<file path="src/rtl/arp_table_reg_ctrl.sv">
`default_nettype none
// ============================================================================
// Module      : arp_table_reg_ctrl
// Description : Register-side initiator for the ARP next-hop table. It accepts
//               one software command at a time and turns it into a table read
//               or into a write to both CAM tables (LPM and CCCP). Every access
//               is bounded by a timeout. One status response is returned per
//               command.
// Ports       : clk, reset               - clock, synchronous active-high reset
//               cmd_*                    - command channel (valid/ready)
//               rsp_*                    - response channel (valid/ready)
//               arp_rd_*                 - table read port (req level, ack pulse)
//               arp_wr_*                 - shared write port (req level, two acks)
// Revision    : 1.0 - initial release
// ============================================================================
module arp_table_reg_ctrl #(
  parameter int LUT_DEPTH      = 32,
  parameter int LUT_DEPTH_BITS = 5,
  parameter int TIMEOUT        = 255,
  parameter int TO_BITS        = 8
) (
  input  logic                      clk,
  input  logic                      reset,
  input  logic                      cmd_valid,
  output logic                      cmd_ready,
  input  logic                      cmd_wr,
  input  logic [LUT_DEPTH_BITS-1:0] cmd_addr,
  input  logic [47:0]               cmd_mac,
  input  logic [31:0]               cmd_ip,
  output logic                      rsp_valid,
  input  logic                      rsp_ready,
  output logic [47:0]               rsp_mac,
  output logic [31:0]               rsp_ip,
  output logic [1:0]                rsp_err,
  output logic [LUT_DEPTH_BITS-1:0] arp_rd_addr,
  output logic                      arp_rd_req,
  input  logic [47:0]               arp_rd_mac,
  input  logic [31:0]               arp_rd_ip,
  input  logic                      arp_rd_ack,
  output logic [LUT_DEPTH_BITS-1:0] arp_wr_addr,
  output logic                      arp_wr_req,
  output logic [47:0]               arp_wr_mac,
  output logic [31:0]               arp_wr_ip,
  input  logic                      arp_wr_ack_lpm,
  input  logic                      arp_wr_ack_cccp
);

  typedef enum logic [1:0] {
    ST_IDLE    = 2'd0,
    ST_RD_WAIT = 2'd1,
    ST_WR_WAIT = 2'd2,
    ST_RESP    = 2'd3
  } state_t;

  localparam logic [1:0] ERR_OK      = 2'd0;
  localparam logic [1:0] ERR_TIMEOUT = 2'd1;
  localparam logic [1:0] ERR_RANGE   = 2'd2;

  // The address is compared one bit wider so that a depth equal to
  // 2**LUT_DEPTH_BITS is representable.
  localparam logic [LUT_DEPTH_BITS:0] DEPTH_EXT = (LUT_DEPTH_BITS + 1)'(LUT_DEPTH);

  // The counter holds the number of wait cycles already completed, so the
  // TIMEOUT-th wait cycle is the one where it reads TIMEOUT-1. The request is
  // therefore high for exactly TIMEOUT cycles when no completion arrives.
  localparam logic [TO_BITS-1:0] TO_LAST = TO_BITS'(TIMEOUT - 1);
  localparam logic [TO_BITS-1:0] TO_MAX  = {TO_BITS{1'b1}};

  state_t                    state_q,     state_d;
  logic [LUT_DEPTH_BITS-1:0] addr_q,      addr_d;
  logic [47:0]               mac_q,       mac_d;
  logic [31:0]               ip_q,        ip_d;
  logic                      lpm_done_q,  lpm_done_d;
  logic                      cccp_done_q, cccp_done_d;
  logic [TO_BITS-1:0]        cnt_q,       cnt_d;
  logic [47:0]               rsp_mac_q,   rsp_mac_d;
  logic [31:0]               rsp_ip_q,    rsp_ip_d;
  logic [1:0]                rsp_err_q,   rsp_err_d;

  logic addr_oor;
  logic lpm_now;
  logic cccp_now;
  logic to_hit;
  logic [TO_BITS-1:0] cnt_inc;

  always_comb begin
    addr_oor = ({1'b0, cmd_addr} >= DEPTH_EXT);
    // A flag raised by an ack in this very cycle already counts.
    lpm_now  = lpm_done_q  | arp_wr_ack_lpm;
    cccp_now = cccp_done_q | arp_wr_ack_cccp;
    to_hit   = (cnt_q == TO_LAST);
    cnt_inc  = (cnt_q == TO_MAX) ? cnt_q : cnt_q + 1'b1;
  end

  always_comb begin
    state_d     = state_q;
    addr_d      = addr_q;
    mac_d       = mac_q;
    ip_d        = ip_q;
    lpm_done_d  = lpm_done_q;
    cccp_done_d = cccp_done_q;
    cnt_d       = cnt_q;
    rsp_mac_d   = rsp_mac_q;
    rsp_ip_d    = rsp_ip_q;
    rsp_err_d   = rsp_err_q;

    case (state_q)
      ST_IDLE: begin
        if (cmd_valid) begin
          addr_d      = cmd_addr;
          mac_d       = cmd_mac;
          ip_d        = cmd_ip;
          lpm_done_d  = 1'b0;
          cccp_done_d = 1'b0;
          cnt_d       = '0;
          rsp_mac_d   = '0;
          rsp_ip_d    = '0;
          if (addr_oor) begin
            rsp_err_d = ERR_RANGE;
            state_d   = ST_RESP;
          end else begin
            rsp_err_d = ERR_OK;
            state_d   = cmd_wr ? ST_WR_WAIT : ST_RD_WAIT;
          end
        end
      end

      ST_RD_WAIT: begin
        // Ack is checked before the timeout so a last-cycle ack still succeeds.
        if (arp_rd_ack) begin
          rsp_mac_d = arp_rd_mac;
          rsp_ip_d  = arp_rd_ip;
          rsp_err_d = ERR_OK;
          state_d   = ST_RESP;
        end else if (to_hit) begin
          rsp_err_d = ERR_TIMEOUT;
          state_d   = ST_RESP;
        end else begin
          cnt_d = cnt_inc;
        end
      end

      ST_WR_WAIT: begin
        lpm_done_d  = lpm_now;
        cccp_done_d = cccp_now;
        if (lpm_now && cccp_now) begin
          rsp_err_d = ERR_OK;
          state_d   = ST_RESP;
        end else if (to_hit) begin
          rsp_err_d = ERR_TIMEOUT;
          state_d   = ST_RESP;
        end else begin
          cnt_d = cnt_inc;
        end
      end

      ST_RESP: begin
        if (rsp_ready) begin
          state_d = ST_IDLE;
        end
      end

      default: state_d = ST_IDLE;
    endcase
  end

  always_ff @(posedge clk) begin
    if (reset) begin
      state_q     <= ST_IDLE;
      addr_q      <= '0;
      mac_q       <= '0;
      ip_q        <= '0;
      lpm_done_q  <= 1'b0;
      cccp_done_q <= 1'b0;
      cnt_q       <= '0;
      rsp_mac_q   <= '0;
      rsp_ip_q    <= '0;
      rsp_err_q   <= '0;
    end else begin
      state_q     <= state_d;
      addr_q      <= addr_d;
      mac_q       <= mac_d;
      ip_q        <= ip_d;
      lpm_done_q  <= lpm_done_d;
      cccp_done_q <= cccp_done_d;
      cnt_q       <= cnt_d;
      rsp_mac_q   <= rsp_mac_d;
      rsp_ip_q    <= rsp_ip_d;
      rsp_err_q   <= rsp_err_d;
    end
  end

  // All outputs come straight from state or latched registers, so requests
  // and response fields are glitch-free and stable for the whole phase.
  assign cmd_ready   = (state_q == ST_IDLE);
  assign rsp_valid   = (state_q == ST_RESP);
  assign rsp_mac     = rsp_mac_q;
  assign rsp_ip      = rsp_ip_q;
  assign rsp_err     = rsp_err_q;
  assign arp_rd_addr = addr_q;
  assign arp_rd_req  = (state_q == ST_RD_WAIT);
  assign arp_wr_addr = addr_q;
  assign arp_wr_req  = (state_q == ST_WR_WAIT);
  assign arp_wr_mac  = mac_q;
  assign arp_wr_ip   = ip_q;

endmodule
`default_nettype wire

</file>
<file path="config.mk">
export PLATFORM = asap7
export DESIGN_NAME = arp_table_reg_ctrl
export DESIGN_NICKNAME = d
export VERILOG_FILES = /design/src/rtl/arp_table_reg_ctrl.sv
export SDC_FILE = /design/constraint.sdc
export NUM_CORES = 1
export LEC_CHECK = 0
export ABC_AREA = 1
export BUFFER_PORTS_ARGS = -buffer_cell BUFx2_ASAP7_75t_R
export CELL_PAD_IN_SITES_DETAIL_PLACEMENT = 1
export CELL_PAD_IN_SITES_GLOBAL_PLACEMENT = 2
export CORE_MARGIN = 1
export CORE_UTILIZATION = 30
export CORNER = BC
export DETAILED_ROUTE_END_ITERATION = 10
export PLACE_DENSITY = 0.82
export SLEW_MARGIN = 40
export SYNTH_ARGS = -nofsm -noshare
export SYNTH_HDL_FRONTEND = slang
export SYNTH_SLANG_ARGS = --single-unit
</file>
<file path="constraint.sdc">
# times in ps, capacitances in fF
create_clock -name clk -period 232 [get_ports clk]
set_clock_uncertainty 20 [all_clocks]
set_input_delay 23.2 -clock clk [delete_from_list [all_inputs] [get_ports clk]]
set_output_delay 23.2 -clock clk [all_outputs]
set_load 10 [all_outputs]
</file>
==> metrics.csv <==
stage,metric,value,unit
status,status,finished with violations,
status,failing checks,hold timing,
critical_path,Setup crit end,rsp_ip[24]$_SDFFE_PP0P_,
finish,fraction of layout instances using a drive strength above 1,0.6892,
critical_path,Crit Path Class,reg2reg,
sta,worst slew pin tran,109.4,ps
finish,n_diodes,0,
clock_network,CTS Sinks,179,
pwr,maximum vdd drop,0.006142,V
sta,final max-slew violation count,0,
synthesis,gate count after technology mapping,961,
clock_network,Clock transition at path regs,13,ps
route,initial DRC count,182,
sta,final hold violations,57,
synthesis,Post-Synthesis Net Count,1134,
die,core box area,382.1,µm²
die,# rows,72,
placed_design,HPWL Detailed,2477,µm
route,WL/cell,2.294,µm
critical_path,Critical path origin,state_q[0]$_SDFFE_PP0P_,
clock_network,CTS tree,done,
global_route,first-pass GRT wire length,5939,µm
pwr,pwr/cell area,18470,nW/µm²
synthesis,Syn Area/Cell,0.1215,µm²
route,DRC viols,0,
placed_design,Placer Congestion,0.5496,
critical_path,RR Endpoint,rsp_ip[24]$_SDFFE_PP0P_,
placed_design,dpl cells,1397,
sta,fmax,4353,MHz
synthesis,Post-Syn Area,116.8,µm²
synthesis,Synth area leader,DFFHQNx1,
route,Post-DRT Antenna Nets,0,
placed_design,placed cell area,144.2,µm²
finish,Layout area overhead,70.68,%
sta,worst rel slew slack,0.6580,
route,wire length on M3,2404,µm
clock_network,"Clk Latency, worst-skew pair",65,ps
sta,final setup vio count,0,
synthesis,area share of the largest cell type after synthesis,0.4469,
finish,Post-Layout Cell Count,2084,
sta,Tcrit/Tclk final,0.9902,
finish,"most common cell after layout, fill and taps aside",BUFx2,
clock_network,root buffer cell,BUFx4,
critical_path,flop2flop setup slack,2,ps
global_route,grt ovf,0,
critical_path,Worst setup EP type,flip-flop,
synthesis,synth warn,1,
clock_network,htree depth,4,
run,maxcap violations,0,
critical_path,reg2reg path depth,8,
sta,final worst path period need,229.7,ps
synthesis,sequential fraction of the synthesis area,0.4469,
critical_path,Max Fanout on Critical Path,25,
sta,WHS,-10.78,ps
clock_network,Clock Tree Buf Depth,2,
pwr,total power,0.003682,W
pwr,LEAKAGE,132.6,nW
die,Ports,349,
finish,Final Cell Area,199.4,µm²
finish,Final Core Density,0.5217,
finish,"commonest non-fill, non-tap cells in the layout","BUFx2, OA21x2, INVx1",
route,wl on M2,1663,µm
die,die area,472.2,µm²
die,Die Span Y,21.73,µm
synthesis,Yosys reg bits,179,
placed_design,port buffer count,348,
critical_path,Setup crit start kind,flip-flop,
synthesis,top post-synthesis cells by area,"DFFHQNx1, OA21x2, AND3x1",
critical_path,Worst Path Required,268,ps
route,Vias/cell,6.187,
route,WL final,4780,µm
synthesis,Netlist cell types,21,
global_route,vias in the first global route,10700,
critical_path,RR Startpoint,state_q[0]$_SDFFE_PP0P_,
route,vias,12890,
min_path,Min-Delay Path Class,in2reg,
route,DR WL M4,463,µm
global_route,Tot GR Track Use,0.09909,
critical_path,critical path arrival,266,ps
die,die span in x,21.73,µm
global_route,largest net degree at the start of global routing,87,
die,Starting Density,0.3057,
route,DRT Pass-1 Iters,3,
finish,Final Net Count,2101,
clock_network,total CTS buffers,17,
sta,RSZ-0062 raised after global routing,yes,
layout make-up:
cell class | instances | area (µm²)
inverters | 191 | 8.500
fillers | 2967 | 182.8
clock buffers | 27 | 5.118
repair buffers | 1029 | 78.63
flip-flops and latches | 179 | 52.21
well taps | 144 | 4.199
multi-input cells | 510 | 50.33
clock inverters | 4 | 0.3645
worst max-delay path, cell delays in order (launching register included):
cell      delay (ps)
DFFHQNx2          48
BUFx3             18
NOR2x2            11
BUFx3             17
NAND2x2           12
BUFx3             31
AND3x1            23
OA21x2            17
BUFx2             13
cell usage after synthesis:
cell type / instances
BUFx3: 9
NOR3x1: 1
NOR2x1: 12
NAND2x1: 24
AND2x2: 5
DFFHQNx1: 179
NAND3x1: 1
OA21x2: 256
XOR2x1: 1
AND2x4: 1
OAI21x1: 17
INVx2: 2
NOR2x2: 3
BUFx2: 70
AND3x1: 167
NOR3x2: 1
AOI21x1: 16
INVx1: 189
AO21x1: 4
NAND2x2: 1
BUFx6f: 2
per-layer routing:
| metal | global-route usage | vias up | share of wire |
|---|---|---|---|
| M1 | - | 5016 | - |
| M2 | 0.2155 | 6887 | 0.35 |
| M3 | 0.1887 | 752 | 0.50 |
| M4 | 0.04538 | 228 | 0.097 |
| M5 | 0.03716 | 8 | 0.051 |
| M6 | 0 | 2 | 0 |
| M7 | 0 | - | 0.00042 |
cell families (layout without fill, tap and decap cells):
family                 after synthesis  in the layout  synth area share
AND/OR/NAND/NOR                    216            216            0.1673
flip-flops                         179            179            0.4469
XOR/XNOR                             1              1          0.001498
AO/OA/AOI/OAI                      293            293            0.2596
buffers and inverters              272           1251            0.1247
worst min-delay path by stage:
stage	startpoint	slack [ps]	endpoint	depth (start not counted)
3_5_place_dp	cmd_mac[20]	20	arp_wr_mac[20]$_SDFFE_PP0P_	2
2_1_floorplan	cmd_addr[0]	9	arp_rd_addr[0]$_SDFFE_PP0P_	1
5_1_grt	cmd_mac[47]	-15	arp_wr_mac[47]$_SDFFE_PP0P_	5
3_3_place_gp	cmd_mac[11]	20	arp_wr_mac[11]$_SDFFE_PP0P_	2
4_1_cts	arp_rd_mac[12]	-41	rsp_mac[12]$_SDFFE_PP0P_	3
6_report	cmd_mac[47]	-11	arp_wr_mac[47]$_SDFFE_PP0P_	5
sequential cells by signal (all words and copies together) (netlist names):
signal	count
arp_wr_mac	48
rsp_mac	48
arp_wr_ip	32
rsp_ip	32
cnt_q	8
arp_rd_addr	5
rsp_err	2
state_q	2
cccp_done_q	1
lpm_done_q	1
where the power goes:
group	leakage [nW]	switching [W]	internal [W]
registers	29.2	0.0000298	0.00129
logic	98.4	0.000711	0.000576
clock network	5.06	0.000462	0.000614
total	133	0.00120	0.00248
what timing repair did:
| action | in CTS | in global routing |
|---|---|---|
| gates cloned | 0 | 2 |
| pin swaps | 0 | 33 |
| setup endpoints to repair | 2 | 85 |
| resized for setup | 8 | 22 |
| endpoints found under the hold margin | 179 | 171 |
| setup buffers | 3 | 16 |
| hold buffers | 287 | 349 |
metrics by stage:
| stage | setup WS (ps) | setup TNS [ps] |
|---|---|---|
| detailed placement | 15.67 | 0 |
| global placement | 15.29 | 0 |
| CTS | 0.9041 | 0 |
| floorplan | 25.63 | 0 |
| global route | -3.935 | -38.73 |
| finish | 2.272 | 0 |
Power figures use the tool's default switching activity.
